--- src/rtl/pipe_hazard_ctrl_pkg.sv ---
// ============================================================================
// pipe_hazard_ctrl_pkg : opcodes, FSM states and forward-select encodings
// Rev 1.0
// ============================================================================
`default_nettype none

package pipe_hazard_ctrl_pkg;

  localparam int REG_W = 4;

  typedef enum logic [1:0] {
    OP_ADD  = 2'b00,
    OP_SUB  = 2'b01,
    OP_LOAD = 2'b10,
    OP_NOP  = 2'b11
  } opcode_e;

  typedef enum logic [2:0] {
    ST_RUN    = 3'd0,
    ST_LOAD   = 3'd1,
    ST_DRAIN  = 3'd2,
    ST_HALTED = 3'd3,
    ST_ERR    = 3'd4
  } state_e;

  typedef enum logic [1:0] {
    FWD_RF = 2'b00,
    FWD_EX = 2'b01,
    FWD_WB = 2'b10
  } fwd_e;

  function automatic logic op_writes(input logic [1:0] op);
    return op != OP_NOP;
  endfunction

endpackage

`default_nettype wire

--- src/rtl/pipe_hazard_ctrl_if.sv ---
// ============================================================================
// pipe_hazard_ctrl_if : ID-stage / data-memory / enable bundle of the controller
// Rev 1.0
// ============================================================================
`default_nettype none

interface pipe_hazard_ctrl_if
  import pipe_hazard_ctrl_pkg::*;
#(
  parameter int CNTW = 16
);
  logic             id_valid;
  logic [1:0]       id_opcode;
  logic [REG_W-1:0] id_rs1;
  logic [REG_W-1:0] id_rs2;
  logic [REG_W-1:0] id_rd;
  logic             halt_req;
  logic             dmem_ack;
  logic             pc_en;
  logic             if_id_en;
  logic             id_ex_en;
  logic             id_ex_bubble;
  logic [1:0]       fwd_a;
  logic [1:0]       fwd_b;
  logic             dmem_req;
  logic             load_done;
  logic             load_err;
  logic             halted;
  logic [CNTW-1:0]  stall_cnt;

  modport master (
    output id_valid, id_opcode, id_rs1, id_rs2, id_rd, halt_req, dmem_ack,
    input  pc_en, if_id_en, id_ex_en, id_ex_bubble, fwd_a, fwd_b,
    input  dmem_req, load_done, load_err, halted, stall_cnt
  );

  modport slave (
    input  id_valid, id_opcode, id_rs1, id_rs2, id_rd, halt_req, dmem_ack,
    output pc_en, if_id_en, id_ex_en, id_ex_bubble, fwd_a, fwd_b,
    output dmem_req, load_done, load_err, halted, stall_cnt
  );
endinterface

`default_nettype wire

--- src/rtl/hazard_fwd_sel.sv ---
// ============================================================================
// hazard_fwd_sel : operand bypass select for one source register, EX over WB
// Rev 1.0
// ============================================================================
`default_nettype none

module hazard_fwd_sel
  import pipe_hazard_ctrl_pkg::*;
(
  input  logic [REG_W-1:0] rs,
  input  logic             ex_v,
  input  logic             ex_wr,
  input  logic [REG_W-1:0] ex_rd,
  input  logic             wb_v,
  input  logic             wb_wr,
  input  logic [REG_W-1:0] wb_rd,
  output logic [1:0]       fwd
);
  always_comb begin
    fwd = FWD_RF;
    if (ex_v && ex_wr && (ex_rd == rs)) begin
      fwd = FWD_EX;
    end else if (wb_v && wb_wr && (wb_rd == rs)) begin
      fwd = FWD_WB;
    end
  end
endmodule

`default_nettype wire

--- src/rtl/pipe_hazard_ctrl.sv ---
// ============================================================================
// pipe_hazard_ctrl : stall, forwarding, load-wait and drain/halt control
// Rev 1.0
// ============================================================================
`default_nettype none

module pipe_hazard_ctrl
  import pipe_hazard_ctrl_pkg::*;
#(
  parameter int TIMEOUT = 16,
  parameter int CNTW    = 16
) (
  input  logic              clk,
  input  logic              reset,
  pipe_hazard_ctrl_if.slave bus
);
  localparam int WAIT_W = $clog2(TIMEOUT) + 1;

  state_e           state_q, state_d;
  logic             ret_drain_q, ret_drain_d;
  logic [WAIT_W-1:0] wait_q, wait_d;
  logic             load_err_q, load_err_d;
  logic [CNTW-1:0]  stall_q, stall_d;
  logic             ex_v_q, ex_v_d, ex_wr_q, ex_wr_d, ex_ld_q, ex_ld_d;
  logic [REG_W-1:0] ex_rd_q, ex_rd_d, wb_rd_q, wb_rd_d;
  logic             wb_v_q, wb_v_d, wb_wr_q, wb_wr_d;

  logic advance, load_ack, ack_to_drain, shift, draining, ex_take;

  always_comb begin
    advance      = (state_q == ST_RUN) || (state_q == ST_DRAIN);
    load_ack     = (state_q == ST_LOAD) && bus.dmem_ack;
    ack_to_drain = ret_drain_q || bus.halt_req;
    // A completing load moves the shadow pipe even though the enables stay low.
    shift        = advance || load_ack;
    draining     = (state_q == ST_DRAIN) || (load_ack && ack_to_drain);
    ex_take      = bus.id_valid && !draining && (bus.id_opcode != OP_NOP);
  end

  always_comb begin
    ex_v_d  = ex_v_q;
    ex_wr_d = ex_wr_q;
    ex_ld_d = ex_ld_q;
    ex_rd_d = ex_rd_q;
    wb_v_d  = wb_v_q;
    wb_wr_d = wb_wr_q;
    wb_rd_d = wb_rd_q;
    if (shift) begin
      ex_v_d  = ex_take;
      ex_wr_d = op_writes(bus.id_opcode);
      ex_ld_d = (bus.id_opcode == OP_LOAD);
      ex_rd_d = bus.id_rd;
      wb_v_d  = ex_v_q;
      wb_wr_d = ex_wr_q;
      wb_rd_d = ex_rd_q;
    end
  end

  always_comb begin
    state_d     = state_q;
    ret_drain_d = ret_drain_q;
    wait_d      = wait_q;
    load_err_d  = load_err_q;
    stall_d     = stall_q;
    case (state_q)
      ST_RUN: begin
        if (ex_v_q && ex_ld_q) begin
          state_d     = ST_LOAD;
          ret_drain_d = 1'b0;
          wait_d      = '0;
        end else if (bus.halt_req) begin
          state_d = ST_DRAIN;
        end
      end
      ST_LOAD: begin
        if (bus.dmem_ack) begin
          state_d = ack_to_drain ? ST_DRAIN : ST_RUN;
        end else if (wait_q == WAIT_W'(TIMEOUT - 1)) begin
          state_d    = ST_ERR;
          load_err_d = 1'b1;
        end else begin
          wait_d = wait_q + WAIT_W'(1);
        end
      end
      ST_DRAIN: begin
        if (ex_v_q && ex_ld_q) begin
          state_d     = ST_LOAD;
          ret_drain_d = 1'b1;
          wait_d      = '0;
        end else if (!bus.halt_req) begin
          state_d = ST_RUN;
        end else if (!ex_v_d && !wb_v_d) begin
          state_d = ST_HALTED;
        end
      end
      ST_HALTED: begin
        if (!bus.halt_req) state_d = ST_RUN;
      end
      ST_ERR:  state_d = ST_ERR;
      default: state_d = ST_RUN;
    endcase
    if (!advance && (stall_q != {CNTW{1'b1}})) begin
      stall_d = stall_q + CNTW'(1);
    end
  end

  always_ff @(posedge clk or posedge reset) begin
    if (reset) begin
      state_q     <= ST_RUN;
      ret_drain_q <= 1'b0;
      wait_q      <= '0;
      load_err_q  <= 1'b0;
      stall_q     <= '0;
      ex_v_q      <= 1'b0;
      ex_wr_q     <= 1'b0;
      ex_ld_q     <= 1'b0;
      ex_rd_q     <= '0;
      wb_v_q      <= 1'b0;
      wb_wr_q     <= 1'b0;
      wb_rd_q     <= '0;
    end else begin
      state_q     <= state_d;
      ret_drain_q <= ret_drain_d;
      wait_q      <= wait_d;
      load_err_q  <= load_err_d;
      stall_q     <= stall_d;
      ex_v_q      <= ex_v_d;
      ex_wr_q     <= ex_wr_d;
      ex_ld_q     <= ex_ld_d;
      ex_rd_q     <= ex_rd_d;
      wb_v_q      <= wb_v_d;
      wb_wr_q     <= wb_wr_d;
      wb_rd_q     <= wb_rd_d;
    end
  end

  assign bus.pc_en        = (state_q == ST_RUN);
  assign bus.if_id_en     = (state_q == ST_RUN);
  assign bus.id_ex_en     = advance;
  assign bus.id_ex_bubble = advance && (!bus.id_valid || (state_q == ST_DRAIN));
  assign bus.dmem_req     = (state_q == ST_LOAD);
  assign bus.load_done    = load_ack;
  assign bus.load_err     = load_err_q;
  assign bus.halted       = (state_q == ST_HALTED);
  assign bus.stall_cnt    = stall_q;

  hazard_fwd_sel u_fwd_a (
    .rs    (bus.id_rs1),
    .ex_v  (ex_v_q),
    .ex_wr (ex_wr_q),
    .ex_rd (ex_rd_q),
    .wb_v  (wb_v_q),
    .wb_wr (wb_wr_q),
    .wb_rd (wb_rd_q),
    .fwd   (bus.fwd_a)
  );

  hazard_fwd_sel u_fwd_b (
    .rs    (bus.id_rs2),
    .ex_v  (ex_v_q),
    .ex_wr (ex_wr_q),
    .ex_rd (ex_rd_q),
    .wb_v  (wb_v_q),
    .wb_wr (wb_wr_q),
    .wb_rd (wb_rd_q),
    .fwd   (bus.fwd_b)
  );
endmodule

`default_nettype wire

--- src/flat_wrapper.sv ---
// flat-port wrapper written by rule: the top's interface ports become plain ports
module pipe_hazard_ctrl_flat import pipe_hazard_ctrl_pkg::*;
#(
  parameter int TIMEOUT = 16,
  parameter int CNTW    = 16
)
  (clk, reset, bus_id_valid, bus_id_opcode, bus_id_rs1, bus_id_rs2, bus_id_rd, bus_halt_req, bus_dmem_ack, bus_pc_en, bus_if_id_en, bus_id_ex_en, bus_id_ex_bubble, bus_fwd_a, bus_fwd_b, bus_dmem_req, bus_load_done, bus_load_err, bus_halted, bus_stall_cnt);
  pipe_hazard_ctrl_if #(.CNTW(CNTW)) bus_i ();
  input  logic clk;
  input  logic reset;
  input wire logic [$bits(bus_i.id_valid)-1:0] bus_id_valid;
  input wire logic [$bits(bus_i.id_opcode)-1:0] bus_id_opcode;
  input wire logic [$bits(bus_i.id_rs1)-1:0] bus_id_rs1;
  input wire logic [$bits(bus_i.id_rs2)-1:0] bus_id_rs2;
  input wire logic [$bits(bus_i.id_rd)-1:0] bus_id_rd;
  input wire logic [$bits(bus_i.halt_req)-1:0] bus_halt_req;
  input wire logic [$bits(bus_i.dmem_ack)-1:0] bus_dmem_ack;
  output wire logic [$bits(bus_i.pc_en)-1:0] bus_pc_en;
  output wire logic [$bits(bus_i.if_id_en)-1:0] bus_if_id_en;
  output wire logic [$bits(bus_i.id_ex_en)-1:0] bus_id_ex_en;
  output wire logic [$bits(bus_i.id_ex_bubble)-1:0] bus_id_ex_bubble;
  output wire logic [$bits(bus_i.fwd_a)-1:0] bus_fwd_a;
  output wire logic [$bits(bus_i.fwd_b)-1:0] bus_fwd_b;
  output wire logic [$bits(bus_i.dmem_req)-1:0] bus_dmem_req;
  output wire logic [$bits(bus_i.load_done)-1:0] bus_load_done;
  output wire logic [$bits(bus_i.load_err)-1:0] bus_load_err;
  output wire logic [$bits(bus_i.halted)-1:0] bus_halted;
  output wire logic [$bits(bus_i.stall_cnt)-1:0] bus_stall_cnt;
  assign bus_i.id_valid = bus_id_valid;
  assign bus_i.id_opcode = bus_id_opcode;
  assign bus_i.id_rs1 = bus_id_rs1;
  assign bus_i.id_rs2 = bus_id_rs2;
  assign bus_i.id_rd = bus_id_rd;
  assign bus_i.halt_req = bus_halt_req;
  assign bus_i.dmem_ack = bus_dmem_ack;
  assign bus_pc_en = bus_i.pc_en;
  assign bus_if_id_en = bus_i.if_id_en;
  assign bus_id_ex_en = bus_i.id_ex_en;
  assign bus_id_ex_bubble = bus_i.id_ex_bubble;
  assign bus_fwd_a = bus_i.fwd_a;
  assign bus_fwd_b = bus_i.fwd_b;
  assign bus_dmem_req = bus_i.dmem_req;
  assign bus_load_done = bus_i.load_done;
  assign bus_load_err = bus_i.load_err;
  assign bus_halted = bus_i.halted;
  assign bus_stall_cnt = bus_i.stall_cnt;
  pipe_hazard_ctrl #(.TIMEOUT(TIMEOUT), .CNTW(CNTW)) u_core (.clk(clk), .reset(reset), .bus(bus_i));
endmodule
--- config.mk ---
export PLATFORM = asap7
export DESIGN_NAME = pipe_hazard_ctrl_flat
export DESIGN_NICKNAME = d
export VERILOG_FILES = /design/src/rtl/pipe_hazard_ctrl_pkg.sv /design/src/rtl/pipe_hazard_ctrl_if.sv /design/src/rtl/hazard_fwd_sel.sv /design/src/rtl/pipe_hazard_ctrl.sv /design/src/flat_wrapper.sv
export SDC_FILE = /design/constraint.sdc
export NUM_CORES = 1
export LEC_CHECK = 0
export BUFFER_PORTS_ARGS = -buffer_cell BUFx2_ASAP7_75t_R
export CORE_ASPECT_RATIO = 0.8
export CORE_MARGIN = 1.2
export CORE_UTILIZATION = 30
export CORNER = BC
export DETAILED_ROUTE_END_ITERATION = 6
export SYNTH_ARGS = -nofsm -noshare
export SYNTH_HDL_FRONTEND = slang
export SYNTH_SLANG_ARGS = --single-unit
--- constraint.sdc ---
# times in ps, capacitances in fF
create_clock -name clk -period 260 [get_ports clk]
set_input_delay 39 -clock clk [delete_from_list [all_inputs] [get_ports clk]]
set_output_delay 39 -clock clk [all_outputs]
set_load 1 [all_outputs]
--- asap7_excerpts/config.mk ---
# Excerpt of asap7/config.mk
# The design's config.mk overrides what is set with ?=.
export DONT_USE_CELLS          = *x1p*_ASAP7* *xp*_ASAP7*
export DONT_USE_CELLS          += SDF* ICG*
export MIN_ROUTING_LAYER       ?= M2
export MIN_CLK_ROUTING_LAYER   ?= M4
export MAX_ROUTING_LAYER       ?= M7
--- asap7_excerpts/tech.lef ---
# Excerpt of asap7/lef/asap7_tech_1x_201209.lef
LAYER M1
  TYPE ROUTING ;
  DIRECTION VERTICAL ;
  PITCH 0.036 ;
  WIDTH 0.018 ;
END M1
LAYER M2
  TYPE ROUTING ;
  DIRECTION HORIZONTAL ;
  WIDTH 0.018 ;
  PITCH 0.045 0.036 ;
END M2
LAYER M3
  TYPE ROUTING ;
  DIRECTION VERTICAL ;
  PITCH 0.036 ;
  WIDTH 0.018 ;
END M3
LAYER M4
  TYPE ROUTING ;
  DIRECTION HORIZONTAL ;
  PITCH 0.048 ;
  WIDTH 0.024 ;
END M4
LAYER M5
  TYPE ROUTING ;
  DIRECTION VERTICAL ;
  PITCH 0.048 ;
  WIDTH 0.024 ;
END M5
LAYER M6
  TYPE ROUTING ;
  DIRECTION HORIZONTAL ;
  PITCH 0.064 ;
  WIDTH 0.032 ;
END M6
LAYER M7
  TYPE ROUTING ;
  DIRECTION VERTICAL ;
  PITCH 0.064 ;
  WIDTH 0.032 ;
  TYPE ROUTING ;
  DIRECTION VERTICAL ;
END M7
# Excerpt of asap7/lef/asap7sc7p5t_28_R_1x_220121a.lef
SITE asap7sc7p5t
  CLASS CORE ;
  SIZE 0.054 BY 0.270 ;
END asap7sc7p5t
--- asap7_excerpts/setRC.tcl ---
# Excerpt of asap7/setRC.tcl
# Resistance in kohm and capacitance in fF, per um of wire. Final timing uses extracted values instead.
set_layer_rc -layer M2 -resistance 4.62311E-02 -capacitance 1.84542E-01
set_layer_rc -layer M3 -resistance 3.63251E-02 -capacitance 1.53955E-01
set_layer_rc -layer M4 -resistance 2.03083E-02 -capacitance 1.89434E-01
set_layer_rc -layer M5 -resistance 1.93005E-02 -capacitance 1.71593E-01
set_layer_rc -layer M6 -resistance 1.18619E-02 -capacitance 1.76146E-01
set_layer_rc -layer M7 -resistance 1.25311E-02 -capacitance 1.47030E-01
set_wire_rc -signal -resistance 3.23151E-02 -capacitance 1.73323E-01
set_wire_rc -clock -resistance 5.13971E-02 -capacitance 1.44549E-01
--- asap7_excerpts/cells.lib ---
/* An excerpt, not the whole library; the values are those that the flow read. Cells: for some kinds
   of gate, the type with the most instances after synthesis of run 1. Some cells of the worst setup
   path after layout of run 1 are included. Delay tables are given for some arcs of that path.
   Further tables are examples, with their first few index points only. Units and nominal
   conditions, the same in each file, are given once. Everything else is left out. */
/* asap7/lib/NLDM/asap7sc7p5t_AO_RVT_FF_nldm_211120.lib.gz */
library (asap7sc7p5t_AO_RVT_FF_nldm_211120) {
  delay_model : table_lookup;
  capacitive_load_unit (1,ff);
  leakage_power_unit : "1pW";
  time_unit : "1ps";
  voltage_unit : "1V";
  nom_temperature : 0;
  nom_voltage : 0.77;
  operating_conditions (PVT_0P77V_0C) {
    process : 1;
    temperature : 0;
    voltage : 0.77;
  }
  cell (AO21x1_ASAP7_75t_R) {
    area : 0.08748;
    leakage_power () {
      value : 82.0151;
    }
    pin (Y) {
      direction : output;
      function : "(A1 * A2) + (B)";
    }
    pin (A1) {
      direction : input;
      capacitance : 0.620008;
    }
    pin (A2) {
      direction : input;
      capacitance : 0.634173;
    }
    pin (B) {
      direction : input;
      capacitance : 0.634463;
    }
  }
}
/* asap7/lib/NLDM/asap7sc7p5t_INVBUF_RVT_FF_nldm_220122.lib.gz */
library (asap7sc7p5t_INVBUF_RVT_FF_nldm_211120) {
  lu_table_template (delay_template_7x7_x1) {
    variable_1 : input_net_transition;
    variable_2 : total_output_net_capacitance;
  }
  cell (BUFx2_ASAP7_75t_R) {
    area : 0.0729;
    pin (Y) {
      direction : output;
      function : "A";
      timing () {
        related_pin : "A";
        timing_sense : positive_unate;
        timing_type : combinational;
        cell_rise (delay_template_7x7_x1) {
          index_1 ("5, 10, 20, 40, 80, 160, 320");
          index_2 ("1.44, 2.88, 5.76, 11.52, 23.04, 46.08, 92.16");
          values ( \
            "12.833, 15.1458, 19.2469, 27.0069, 42.2618, 72.6543, 133.354", \
            "14.375, 16.6819, 20.7855, 28.5441, 43.7948, 74.1835, 134.892", \
            "17.1077, 19.4002, 23.4934, 31.2509, 46.5124, 76.8973, 137.61", \
            "20.8177, 23.184, 27.2907, 35.1222, 50.3904, 80.7705, 141.482", \
            "25.6039, 28.1015, 32.3042, 40.0777, 55.4388, 85.8452, 146.558", \
            "31.6728, 34.398, 38.8072, 46.5747, 61.8341, 92.0182, 152.527", \
            "38.4882, 41.6179, 46.4592, 54.3858, 69.8277, 100.137, 160.306" \
          );
        }
      }
    }
    pin (A) {
      direction : input;
      capacitance : 0.577042;
    }
  }
  cell (INVx1_ASAP7_75t_R) {
    area : 0.04374;
    leakage_power () {
      value : 32.6162;
    }
    pin (Y) {
      direction : output;
      function : "!A";
      timing () {
        related_pin : "A";
        timing_sense : negative_unate;
        timing_type : combinational;
        cell_rise (delay_template_7x7_x1) {
          index_1 ("5, 10, 20, 40, 80, 160, 320");
          index_2 ("0.72, 1.44, 2.88, 5.76, 11.52, 23.04, 46.08");
          values ( \
            "5.14806, 7.10554, 10.9386, 18.4988, 33.611, 63.8098, 124.057", \
            "6.61307, 8.77241, 12.5882, 20.1878, 35.2695, 65.3812, 125.717", \
            "8.68634, 11.5546, 16.0743, 23.6779, 38.7117, 68.7532, 129.057", \
            "11.5826, 15.3862, 21.4407, 30.6086, 45.8807, 76.0423, 136.01", \
            "15.5679, 20.7902, 28.861, 41.2033, 59.6935, 89.9615, 149.886", \
            "21.3729, 28.3053, 39.0587, 55.8996, 80.5968, 117.616, 178.899", \
            "30.1036, 39.2435, 53.6985, 75.924, 109.691, 159.007, 233.942" \
          );
        }
      }
    }
    pin (A) {
      direction : input;
      capacitance : 0.683716;
    }
  }
}
/* asap7/lib/NLDM/asap7sc7p5t_SIMPLE_RVT_FF_nldm_211120.lib.gz */
library (asap7sc7p5t_SIMPLE_RVT_FF_nldm_250407) {
  cell (AND3x1_ASAP7_75t_R) {
    area : 0.08748;
    cell_leakage_power : 64.4823;
    leakage_power () {
      value : 64.4823;
    }
    pin (Y) {
      direction : output;
      function : "(A * B * C)";
    }
    pin (A) {
      direction : input;
      capacitance : 0.653322;
    }
    pin (B) {
      direction : input;
      capacitance : 0.612447;
    }
    pin (C) {
      direction : input;
      capacitance : 0.645417;
    }
  }
  cell (OR3x1_ASAP7_75t_R) {
    area : 0.08748;
    cell_leakage_power : 72.8067;
    leakage_power () {
      value : 72.8067;
    }
    pin (Y) {
      direction : output;
      function : "(A) + (B) + (C)";
    }
    pin (A) {
      direction : input;
      capacitance : 0.653695;
    }
    pin (B) {
      direction : input;
      capacitance : 0.613187;
    }
    pin (C) {
      direction : input;
      capacitance : 0.646268;
    }
  }
}
/* asap7/lib/NLDM/asap7sc7p5t_SEQ_RVT_FF_nldm_220123.lib */
library (asap7sc7p5t_SEQ_RVT_FF_nldm_220123) {
  power_lut_template (passive_power_template_7x1) {
    variable_1 : input_transition_time;
  }
  cell (DFFASRHQNx1_ASAP7_75t_R) {
    area : 0.37908;
    leakage_power () {
      value : 190.671;
    }
    pin (QN) {
      direction : output;
      function : "IQN";
    }
    pin (CLK) {
      direction : input;
      capacitance : 0.503152;
      internal_power () {
        when : "(!D * !RESETN * !SETN * !QN)";
        rise_power (passive_power_template_7x1) {
          index_1 ("5, 10, 20");
          values ( \
            "0.3345, 0.32966, 0.324972" \
          );
        }
      }
    }
    pin (D) {
      direction : input;
      capacitance : 0.623429;
    }
    pin (RESETN) {
      direction : input;
      capacitance : 0.802909;
    }
    pin (SETN) {
      direction : input;
      capacitance : 1.16446;
    }
    ff (IQN,IQNN) {
      clear : "!SETN";
      clocked_on : "CLK";
      next_state : "!D";
      preset : "!RESETN";
    }
  }
}
Word level (Yosys, flattened, before mapping)

Cells that the tools add are included.

Add/subtract/negate cells: 2
Equal/unequal tests: 21
Muxes and demuxes: 23
Bitwise logic cells: 1
Reductions and logical operators: 32

Operators with widths:

| cell                  | count |
|---|---|
| $mux 3                | 8 |
| $add 16x1->16 const B | 1 |
| $eq 4x4->1            | 4 |
| $ne 16x16->1 const B  | 1 |
| $mux 5                | 3 |
| $pmux 3 s5            | 1 |
| $logic_and 1x1->1     | 14 |
| $mux 2                | 5 |
| $ne 2x2->1 const B    | 5 |
| $pmux 5 s2            | 1 |
| $reduce_and 4->1      | 2 |
| $eq 3x2->1 const B    | 2 |
| $ne 3x2->1 const B    | 2 |
| $reduce_and 3->1      | 2 |
| $add 5x1->5 const B   | 1 |
| $eq 5x4->1 const B    | 1 |
| $logic_not 1->1       | 5 |
| $logic_or 1x1->1      | 5 |
| $mux 1                | 4 |
| $ne 2x1->1 const B    | 2 |
| $ne 4x4->1 const B    | 1 |
| $reduce_bool 2->1     | 2 |
| $eq 3x1->1 const B    | 1 |
| $eq 3x3->1 const B    | 1 |
| 5 further kinds       | 5 |

Register bits: 39
Bits of input ports: 19
Output and inout port bits: 28
Logic and storage cells: 91

Logic depth before layout (Yosys ltp)

Gate-level depths: netlist of run 1.

Word-level depth: 14
Mapped depth: 7
Mapped depth without buffers: 6

Cells and area by module

From an unflattened synthesis of run 1, not the netlist that was laid out.

Cells, all modules: 239
Area, all modules: 33.607 µm²

By module, submodules not included:

| module           | times used | cells an instance | area each (µm²) | sequential area each (µm²) |
|---|---|---|---|---|
| pipe_hazard_ctrl | 1          | 211               | 29.816          | 14.784 |
| hazard_fwd_sel   | 2          | 14                | 1.895           | 0.000 |

Worst setup path after synthesis of run 1

OpenSTA, ideal clock, no wires.

Path type: register to register
Start point: reg u_core.stall_q[3], in the netlist u_core.bus.stall_cnt[3]
End point: reg u_core.stall_q[9], in the netlist u_core.bus.stall_cnt[9]
Library setup time: 15.3 ps
Data arrival time: 188.2 ps
Required time: 244.7 ps
Setup slack: 56.5 ps
Cell stages (with the launch flop): 6
Path buffers: 0
Period minus slack after synthesis: 203.5 ps
Cells stage by stage: DFFASRHQNx1 -> OR5x1 -> OR5x2 -> NAND2x2 -> OR3x2 -> XNOR2x1

Longest elaborated chain between the ends: 2
Elaborated cells on any way between the ends: 3
Classes of those cells: add/sub (1); eq/ne (1); reduce/logical (1)

Ends and longest elaborated chain:

| what                                                  | RTL line                | text |
|---|---|---|
| from (decl)                                           | pipe_hazard_ctrl.sv:23  | `logic [CNTW-1:0] stall_q, stall_d;` |
| from (signal assigned)                                | pipe_hazard_ctrl.sv:126 | `stall_q <= stall_d;` |
| branches (longest 2 deep; another with $add 16x1->16) | --                      |  |

Parallel ways; which one is timed is not known.
A chain may end at the register's enable or synchronous reset.

Worst setup path in the final report of run 1

Start point: reg u_core.wb_rd_q[2]
End point: out bus_fwd_a[1]

Longest elaborated chain between the ends: 4

Ends and longest elaborated chain:

| what                   | RTL line                | text |
|---|---|---|
| from (decl)            | pipe_hazard_ctrl.sv:25  | `logic [REG_W-1:0] ex_rd_q, ex_rd_d, wb_rd_q, wb_rd_d;` |
| from (signal assigned) | pipe_hazard_ctrl.sv:133 | `wb_rd_q <= wb_rd_d;` |
| $eq 4x4->1             | hazard_fwd_sel.sv:23    | `end else if (wb_v && wb_wr && (wb_rd == rs)) begin` |
| $logic_and 1x1->1      | hazard_fwd_sel.sv:23    |  |
| $mux 2                 | hazard_fwd_sel.sv:23    |  |
| $mux 2                 | hazard_fwd_sel.sv:21    | `if (ex_v && ex_wr && (ex_rd == rs)) begin` |
| to (decl)              | flat_wrapper.sv:22      | `output wire logic [$bits(bus_i.fwd_a)-1:0] bus_fwd_a;` |

Every way passes these cells.

Use of the excerpt's cells after synthesis of run 1

Cells by type:

| cell             | count | total area (µm²) |
|---|---|---|
| DFFASRHQNx1      | 39    | 14.784 |
| INVx1            | 34    | 1.487 |
| AO21x1           | 14    | 1.225 |
| OR3x1            | 13    | 1.137 |
| AND3x1           | 12    | 1.050 |
| BUFx2            | 6     | 0.437 |
| other types (25) | 101   | 12.087 |
| total            | 219   | 32.207 |

Cell delays on the worst setup path of the routed design of run 1

With extracted wires. A load is pins plus wire; the timer also models wire resistance, so a delay can differ from the table's value at that load.

Path type: register to output
Launch clock arrival: 41.8 ps

Arc by arc:

| cell        | timing arc | edges      | wire delay to the input (ps) | input transition (ps) | load (fF) | cell delay (ps) | arrival at the output (ps) |
|---|---|---|---|---|---|---|---|
| DFFASRHQNx1 | CLK->QN    | rise->rise | 0.0                          | 18.5                  | 3.84      | 53.2            | 95.0 |
| XNOR2x2     | A->Y       | rise->fall | 0.4                          | 33.9                  | 0.71      | 29.2            | 124.6 |
| OR3x1       | C->Y       | fall->fall | 0.1                          | 7.1                   | 0.99      | 21.0            | 145.7 |
| OR5x1       | E->Y       | fall->fall | 0.2                          | 9.9                   | 0.72      | 32.3            | 178.2 |
| INVx1       | A->Y       | fall->rise | 0.0                          | 11.4                  | 0.59      | 6.5             | 184.7 |
| BUFx2       | A->Y       | rise->rise | 0.0                          | 7.1                   | 1.29      | 13.2            | 197.9 |

Data arrival time: 198.0 ps
Required time: 221.0 ps
Setup slack: 23.0 ps

==> run summary, run 1 <==
Clock Sinks: 39
Lkg Pwr: 19.7 nW
Die ar.: 163 um2
grt ovf: 0
CP arrival: 198 ps
simple-gate share of the synthesized area: 0.202
worst hold path class: input pin to flip-flop
main combinational cell family by area after synthesis: simple AND/OR/NAND/NOR gates
Clock Path Buffers: 2
Crit Path Class: flip-flop to output port
compound-cell area share of the yosys netlist: 0.145
Initial Util: 0.314
clock root buffer: BUFx4
HP Start: bus_id_rd[2]
CTS tree: done
Finished Cell Area: 39.5 um2
area share of the largest cell type after synthesis: 0.459
antenna cells: 0
r2r startpoint: u_core.bus.stall_cnt[3]
crit path max fanout: 3
final setup TNS: 0 ps
PwrDens: 23700 mW/mm2
input/output buffers: 46
top post-synthesis cells by count: DFFASRHQNx1, INVx1, AO21x1, OR3x1, AND3x1
CTS resizes: 0
global-route wire length before repair: 998 um
worst skew pair latency: 43 ps
RSZ-0062 raised after global routing: false
via-per-instance ratio: 6.01
register area share after synthesis: 0.459
FF-to-FF setup slack: 43 ps
global placer's final weighted congestion: 0.559
Async SR Flop Fraction: 1.00
Worst Hold Depth: 2
Yosys top cell by area: DFFASRHQNx1
final net count: 323
clock-pin slew on the worst setup and hold paths: 19 ps
Core ar.: 102 um2
CP startpoint kind: flip-flop
Worst Clk Skew: 2.76 ps
Final min period: 237 ps
Routed Antenna Nets: 0
Yosys cell types: 31
total track usage: 0.0472
syn_area_per_cell: 0.147 um2
Synth Instances: 219
synth-to-layout area growth: 22.5%
most frequent cell after synthesis: DFFASRHQNx1
largest cells by area after synthesis: DFFASRHQNx1, XNOR2x2, INVx1
Period Utilization, post-route: 0.912
Pins Over Slew Limit: 0
Yosys reg bits: 39
Crit. End Element: output port
I/O pin cnt: 47
Num CTS Buffers: 5
WL final: 615 um
status: finished, final reports clean
warnings from Yosys: 1
H-tree depth: 2
Die X: 14.0 um
Max Cap Viol: 0
postcts setup bufs: 0
peak supply drop: 3.92 mV
HPWL after DPL: 481 um
Worst-Margin Slew: 93.6 ps
R2R cell count: 5
total power: 0.935 mW
Adder-Cell Fraction of Synth Area: 0
WL per Instance: 1.66 um
Placed Instance Area: 38.7 um2
initial DRC count: 55
vias in the first global route: 2101
Post-CTS Hold Buffers: 0
Achievable Freq: 4.22 GHz
worst path required time: 221 ps
commonest register cell after synthesis: DFFASRHQNx1
# DRC: 0
Pre-antenna DRT Iters: 3
XOR/XNOR share of the synthesized area: 0.128
headroom to the max-slew limit: 0.707
layout cell share with drive strength beyond 1: 0.331
number of cell rows: 33
pin count of the biggest net entering global routing: 40
reg-to-reg endpoint: u_core.bus.stall_cnt[9]
hold path endpoint: u_core.ex_rd_q[2]
Netlist Area Pre-Place: 32.2 um2
Die H: 11.7 um
total number of vias: 2230
final setup violation count: 0
hold slack: 7.32 ps
final hold vios: 0
placed cells by master, fill, tap and decap left out, drive strengths merged:
master / synthesis / routed
OR4: 5 / 5
DFFASRHQN: 39 / 39
AOI221: 1 / 1
AOI22: 1 / 1
XOR2: 8 / 8
AND2: 10 / 10
TIEHI: 1 / 39
BUF: 8 / 53
AND4: 4 / 4
AND3: 12 / 12
OR5: 5 / 5
NOR2: 10 / 10
NAND2: 4 / 4
AOI21: 8 / 8
INV: 34 / 37
AO221: 1 / 1
OR2: 2 / 2
AND5: 2 / 2
OA211: 3 / 3
OAI21: 7 / 7
XNOR2: 17 / 17
OR3: 15 / 15
OA21: 6 / 6
AO32: 2 / 2
AO21: 14 / 14
state kept, by name, summed over array words and instances (netlist names):
| name | flops |
|---|---|
| u_core.bus.stall_cnt | 16 |
| u_core.ex_ld_q | 1 |
| u_core.ex_v_q | 1 |
| u_core.state_q | 3 |
| u_core.ex_wr_q | 1 |
| u_core.wait_q | 5 |
| u_core.ex_rd_q | 4 |
| u_core.wb_wr_q | 1 |
| u_core.wb_v_q | 1 |
| u_core.bus.load_err | 1 |
| u_core.ret_drain_q | 1 |
| u_core.wb_rd_q | 4 |
layout make-up:
class | instances | area, um2
multi-input cells | 137 | 15.3
well taps | 66 | 1.92
tie cells | 39 | 1.71
inverters | 34 | 1.49
clock inverters | 3 | 0.233
flip-flops and latches | 39 | 14.8
fillers | 548 | 63.0
clock buffers | 5 | 0.510
repair buffers | 48 | 3.53
stage by stage:
stage	worst slack, ps	util	cells
5_1_grt	17.8	0.385	371
2_1_floorplan	56.5	-	257
3_5_place_dp	48.0	0.378	363
3_3_place_gp	51.0	0.378	363
4_1_cts	21.8	0.385	371
6_report	23.0	0.385	371
logic make-up (layout without fill, tap and decap cells):
| kind of cell | Yosys count | in the layout |
|---|---|---|
| simple gates | 69 | 69 |
| compound gates | 43 | 43 |
| buf+inv | 42 | 90 |
| flops | 39 | 39 |
| xor+xnor | 25 | 25 |
| other cells | 1 | 39 |
critical path, cell delays in order (launching register included):
cell and delay, ps:
DFFASRHQNx1 53, XNOR2x2 29, OR3x1 21, OR5x1 32
INVx1 6, BUFx2 13
worst max-delay path by stage:
stage	startpoint	endpoint	depth (start not counted)
2_1_floorplan	u_core.bus.stall_cnt[3]	u_core.bus.stall_cnt[9]	5
3_3_place_gp	u_core.bus.stall_cnt[8]	u_core.bus.stall_cnt[9]	5
3_5_place_dp	u_core.bus.stall_cnt[3]	u_core.bus.stall_cnt[9]	5
4_1_cts	u_core.wb_rd_q[2]	bus_fwd_a[1]	5
5_1_grt	u_core.wb_rd_q[2]	bus_fwd_a[1]	5
6_report	u_core.wb_rd_q[2]	bus_fwd_a[1]	5
power by group:
part	switching, mW	internal (mW)	leakage (nW)
combinational	0.187	0.239	14.8
sequential	0.0914	0.283	4.32
clock	0.0830	0.0527	0.544
routing by layer:
metal | vias up | wire length (um) | global-route usage
M1 | 856 | - | -
M2 | 1244 | 256 | 0.109
M3 | 98 | 281 | 0.0857
M4 | 32 | 48 | 0.0202
M5 | 0 | 29 | 0.0174
M6 | 0 | 0 | 0
M7 | - | 0 | 0
(Power assumes the default switching activity.)
==> run 2: changes to the inputs <==
- MAX_ROUTING_LAYER: not set -> M5
==> run summary, run 2 (synthesis results as in run 1) <==
# DRC: 0 (unchanged)
I/O pin cnt: 47 (unchanged)
input/output buffers: 46 (unchanged)
Initial Util: 0.314 (unchanged)
global-route wire length before repair: 1040 um (+4.1%)
number of cell rows: 33 (unchanged)
Num CTS Buffers: 5 (unchanged)
Die H: 11.7 um (unchanged)
Die X: 14.0 um (unchanged)
total track usage: 0.0644 (+0.0172)
slowest cell on the critical path: DFFASRHQNx1
worst skew pair latency: 43 ps (about the same)
Achievable Freq: 4.21 GHz (-0.15%)
antenna cells: 0 (unchanged)
HPWL after DPL: 492 um (+2.1%)
max reg flops: 16 (unchanged)
grt ovf: 0 (unchanged)
Core ar.: 102 um2 (unchanged)
Worst-Margin Slew: 88.7 ps (-4.90 ps)
worst hold path class: input pin to flip-flop
CTS resizes: 0 (unchanged)
delay-heaviest family, CP: simple AND/OR/NAND/NOR gates
Lkg Pwr: 19.7 nW (unchanged)
fill cell count: 541 (-1.3%)
via-per-instance ratio: 5.92 (-1.6%)
WL M3: 294 um (+4.6%)
total number of vias: 2195 (-1.6%)
synth-to-layout area growth: 22.5% (unchanged)
Period Utilization, post-route: 0.913 (+0.00135)
total power: 0.935 mW (about the same)
CP Cell Sequence: XNOR2x2 > OR3x1 > OR5x1 > INVx1 > BUFx2
Crit Path Class: flip-flop to output port
pin count of the biggest net entering global routing: 40 (unchanged)
clock-pin slew on the worst setup and hold paths: 18 ps (about the same)
headroom to the max-slew limit: 0.723 (+0.0153)
most frequent cells in the layout: BUFx2, DFFASRHQNx1, TIEHIx1, INVx1, AO21x1
Crit. End Element: output port
Worst Clk Skew: 2.82 ps (+0.0681 ps)
CP startpoint kind: flip-flop
H-tree depth: 2 (unchanged)
final setup violation count: 0 (unchanged)
layout cell share with drive strength beyond 1: 0.331 (unchanged)
Final min period: 237 ps (+0.351 ps)
leading cell type in the layout, fill and taps excluded: BUFx2
global placer's final weighted congestion: 0.602 (+7.6%)
Routed Antenna Nets: 0 (unchanged)
crit path buf inv count: 2 (unchanged)
vias in the first global route: 2144 (+2.0%)
max incr delay on CP: 53 ps (about the same)
postcts setup bufs: 0 (unchanged)
hold slack: 7.46 ps (+0.148 ps)
Pins Over Slew Limit: 0 (unchanged)
RSZ-0062 raised after global routing: false
status: finished, final reports clean
Clock Path Buffers: 2 (unchanged)
clock root buffer: BUFx4
final hold vios: 0 (unchanged)
Die ar.: 163 um2 (unchanged)
final net count: 323 (unchanged)
PwrDens: 23700 mW/mm2 (about the same)
WL M2: 271 um (+5.9%)
WL final: 628 um (+2.1%)
final setup TNS: 0 ps (unchanged)
Clock Sinks: 39 (unchanged)
worst path required time: 221 ps (about the same)
CTS tree: done
WL per Instance: 1.69 um (+2.1%)
initial DRC count: 53 (-3.6%)
CP arrival: 198 ps (about the same)
crit path max fanout: 3 (unchanged)
Max Cap Viol: 0 (unchanged)
Pre-antenna DRT Iters: 3 (unchanged)
multi-input logic area: 15.3 um2 (unchanged)
DR WL M4: 38 um (-21%)
Storage cell area: 14.8 um2 (unchanged)
Post-CTS Hold Buffers: 0 (unchanged)
peak supply drop: 3.72 mV (-5.1%)
[run 2: cell counts in the layout (fill, tap and decap cells not counted)]
Identical to the previous run, type by type.
[run 2: through the flow]
| stage | cell area, um2 | util | setup WS, ps | std cells |
|---|---|---|---|---|
| finish | 39.5 | 0.385 | 22.6 | 371 |
| global route | 39.5 | 0.385 | 16.1 | 371 |
| CTS | 39.5 | 0.385 | 21.3 | 371 |
| detailed placement | 38.7 | 0.378 | 45.9 | 363 |
| global placement | 38.7 | 0.378 | 51.0 | 363 |
| floorplan | 33.9 | - | 56.5 | 257 |
[run 2: final timing paths]
check | from | endpoint | slack, ps | cells after the start
hold reg to reg | u_core.bus.load_err | u_core.bus.load_err | 37 | 1
min in group asynchronous | reset | u_core.bus.stall_cnt[10] | 22 | 3
max in group asynchronous | reset | u_core.wait_q[1] | 216 | 3
hold / removal | bus_id_rd[1] | u_core.ex_rd_q[1] | 7 | 2
setup / recovery | u_core.wb_rd_q[2] | bus_fwd_a[1] | 23 | 5
setup reg to reg | u_core.bus.stall_cnt[3] | u_core.bus.stall_cnt[9] | 41 | 5
[run 2: cell type report]
type | count | area share
multi-input combinational | 137 | 0.387
sequential | 39 | 0.375
timing repair buffer | 48 | 0.0894
tap | 66 | 0.0488
tie | 39 | 0.0432
inverter | 34 | 0.0377
clock buffer | 5 | 0.0129
clock inverter | 3 | 0.00591
[run 2: power by group]
part / switching [mW] / internal, mW
Combinational: 0.187 / 0.239
Sequential: 0.0916 / 0.283
Clock: 0.0820 / 0.0527
[run 2: metal layers]
metal  GRT usage  part of all wire
M4        0.0185             0.061
M2         0.117              0.43
M3        0.0916              0.47
M6             -                 0
M5        0.0146             0.037
M7             -                 0
==> run 3: changes to the inputs <==
- ABC_AREA: not set -> 1
==> run summary, run 3 <==
syn_area_per_cell: 0.140 um2 (-4.7%)
headroom to the max-slew limit: 0.703 (-0.0198)
PwrDens: 24300 mW/mm2 (+2.5%)
clock-pin slew on the worst setup and hold paths: 19 ps (about the same)
final net count: 380 (+18%)
DR WL M4: 46 um (+21%)
total number of vias: 2480 (+13%)
CP arrival: 209 ps (+11 ps)
Die H: 12.5 um (+6.8%)
Async SR Flop Fraction: 1.00 (unchanged)
grt ovf: 0 (unchanged)
register area share after synthesis: 0.389 (-0.0698)
Crit Path Class: flip-flop to output port
H-tree depth: 2 (unchanged)
number of cell rows: 36 (+9.1%)
compound-cell area share of the yosys netlist: 0.159 (+0.0144)
HPWL after DPL: 550 um (+12%)
final setup violation count: 0 (unchanged)
Die ar.: 187 um2 (+14%)
Achievable Freq: 4.03 GHz (-4.3%)
most frequent cells in the layout: BUFx2, INVx1, DFFASRHQNx1, TIEHIx1, NAND2x1
Die X: 15.0 um (+7.1%)
Final min period: 248 ps (+10.6 ps)
WL final: 682 um (+8.6%)
RSZ-0062 raised after global routing: false
pin count of the biggest net entering global routing: 40 (unchanged)
global-route wire length before repair: 1130 um (+9.0%)
Pre-antenna DRT Iters: 3 (unchanged)
layout cell share with drive strength beyond 1: 0.298 (-0.0328)
Routed Antenna Nets: 0 (unchanged)
crit path max fanout: 9 (+6)
# DRC: 0 (unchanged)
status: finished, final reports clean
Worst Clk Skew: 2.84 ps (+0.0188 ps)
worst hold path class: input pin to flip-flop
XOR/XNOR share of the synthesized area: 0.118 (-0.00943)
Lkg Pwr: 23.3 nW (+18%)
Clock Path Buffers: 2 (unchanged)
Yosys top cell by area: DFFASRHQNx1
Pins Over Slew Limit: 0 (unchanged)
Yosys reg bits: 39 (unchanged)
simple-gate share of the synthesized area: 0.259 (+0.0572)
input/output buffers: 46 (unchanged)
delay-heaviest family, CP: flip-flops
Period Utilization, post-route: 0.954 (+0.0409)
Worst-Margin Slew: 95.1 ps (+6.32 ps)
CTS tree: done
CP Cell Sequence: NAND2x2 > BUFx3 > INVx1 > AND2x2 > BUFx2
top post-synthesis cells by count: INVx1, DFFASRHQNx1, NAND2x1, NOR2x1, OAI21x1
worst skew pair latency: 42 ps (about the same)
total track usage: 0.0611 (-0.00322)
WL per Instance: 1.57 um (-7.2%)
Synth Instances: 271 (+24%)
WL M2: 306 um (+13%)
Num CTS Buffers: 5 (unchanged)
Netlist Area Pre-Place: 38.0 um2 (+18%)
warnings from Yosys: 1 (unchanged)
worst path required time: 221 ps (about the same)
max incr delay on CP: 61 ps (+8 ps)
Max Cap Viol: 0 (unchanged)
Core ar.: 122 um2 (+19%)
antenna cells: 0 (unchanged)
Initial Util: 0.312 (-0.00236)
Crit. End Element: output port
slowest cell on the critical path: DFFASRHQNx1
synth-to-layout area growth: 20.2%
area share of the largest cell type after synthesis: 0.389 (-0.0698)
vias in the first global route: 2386 (+11%)
Adder-Cell Fraction of Synth Area: 0 (unchanged)
I/O pin cnt: 47 (unchanged)
Yosys cell types: 30 (-3.2%)
final hold vios: 0 (unchanged)
commonest register cell after synthesis: DFFASRHQNx1
via-per-instance ratio: 5.71 (-3.4%)
max reg flops: 16 (unchanged)
leading cell type in the layout, fill and taps excluded: BUFx2
hold slack: 6.92 ps (-0.548 ps)
clock root buffer: BUFx4
main combinational cell family by area after synthesis: simple AND/OR/NAND/NOR gates
initial DRC count: 29 (-45%)
peak supply drop: 5.35 mV (+44%)
crit path buf inv count: 3 (+1)
CP startpoint kind: flip-flop
global placer's final weighted congestion: 0.573 (-4.9%)
most frequent cell after synthesis: INVx1
WL M3: 309 um (+5.1%)
largest cells by area after synthesis: DFFASRHQNx1, XOR2x2, NAND2x1
final setup TNS: 0 ps (unchanged)
Clock Sinks: 39 (unchanged)
==> run 3: changes by cell type after synthesis, moves of 3 or more <==
cell	delta
XNOR2x1	-7
AND2x2	-5
INVx1	+6
NAND3x1	+6
OAI21x1	+19
NAND2x1	+36
AND3x1	-7
XOR2x2	+15
OR3x1	-13
XNOR2x2	-5
BUFx2	-4
OA211x2	-3
OA21x2	-3
NOR2x1	+17
==> run 3: worst paths after layout <==
check / startpoint / to / cells after the start / slack (ps)
min in group asynchronous: reset / u_core.bus.stall_cnt[4] / 3 / 22
min reg2reg: u_core.bus.load_err / u_core.bus.load_err / 1 / 37
max: u_core.state_q[0] / bus_id_ex_bubble / 5 / 12
max in group asynchronous: reset / u_core.wb_wr_q / 3 / 215
max reg2reg: u_core.bus.stall_cnt[4] / u_core.bus.stall_cnt[14] / 9 / 30
min: bus_id_rd[1] / u_core.ex_rd_q[1] / 2 / 7
==> run 3: through the flow <==
stage,util,instance area [um2],setup slack (ps),total power [mW],instances
2_1_floorplan,-,39.6,51.9,0.910,309
3_3_place_gp,0.368,44.8,35.9,0.975,425
3_5_place_dp,0.368,44.8,32.6,0.981,425
4_1_cts,0.375,45.6,1.98,1.12,434
5_1_grt,0.375,45.7,2.73,1.16,434
6_report,0.375,45.7,12.0,1.11,434
==> run 3: layer usage <==
metal | up-vias | share of wire | track usage
M1 | 993 | - | -
M2 | 1356 | 0.45 | 0.114
M4 | 26 | 0.067 | 0.0148
M3 | 105 | 0.45 | 0.0891
M6 | 0 | 0 | -
M5 | 0 | 0.028 | 0.0104
M7 | - | 0 | -
==> run 3: cells by family after synthesis <==
family | after synthesis
flops | 39
buf+inv | 50
xor+xnor | 28
other cells | 1
compound gates | 55
simple gates | 98
==> run 3: where the power goes <==
group	leakage (nW)	internal, mW	switching (mW)
combinational	18.5	0.271	0.319
clock	0.544	0.0527	0.0830
sequential	4.26	0.289	0.0945
total	23.3	0.612	0.496
==> run 3: area by class of cell <==
type / count / area [um2]
fillers: 601 / 76.1
multi-input cells: 181 / 20.4
flip-flops and latches: 39 / 14.8
repair buffers: 53 / 4.02
well taps: 72 / 2.10
inverters: 42 / 1.87
tie cells: 39 / 1.71
clock buffers: 5 / 0.510
clock inverters: 3 / 0.233
==> run 3: worst register-to-register path, stage delays in order, from the launching register on <==
cell,delay (ps)
DFFASRHQNx1,51
NOR2x1,18
NAND2x1,13
NOR2x1,15
AND3x2,30
NAND3x2,13
NAND2x2,33
BUFx6f,28
NAND2x1,10
OAI21x1,6
==> run 3: timing repair <==
item,CTS,global route
gates resized for setup,0,1
setup buffers,1,0
gates cloned,0,0
hold buffers,0,0
setup endpoints to repair,1,1
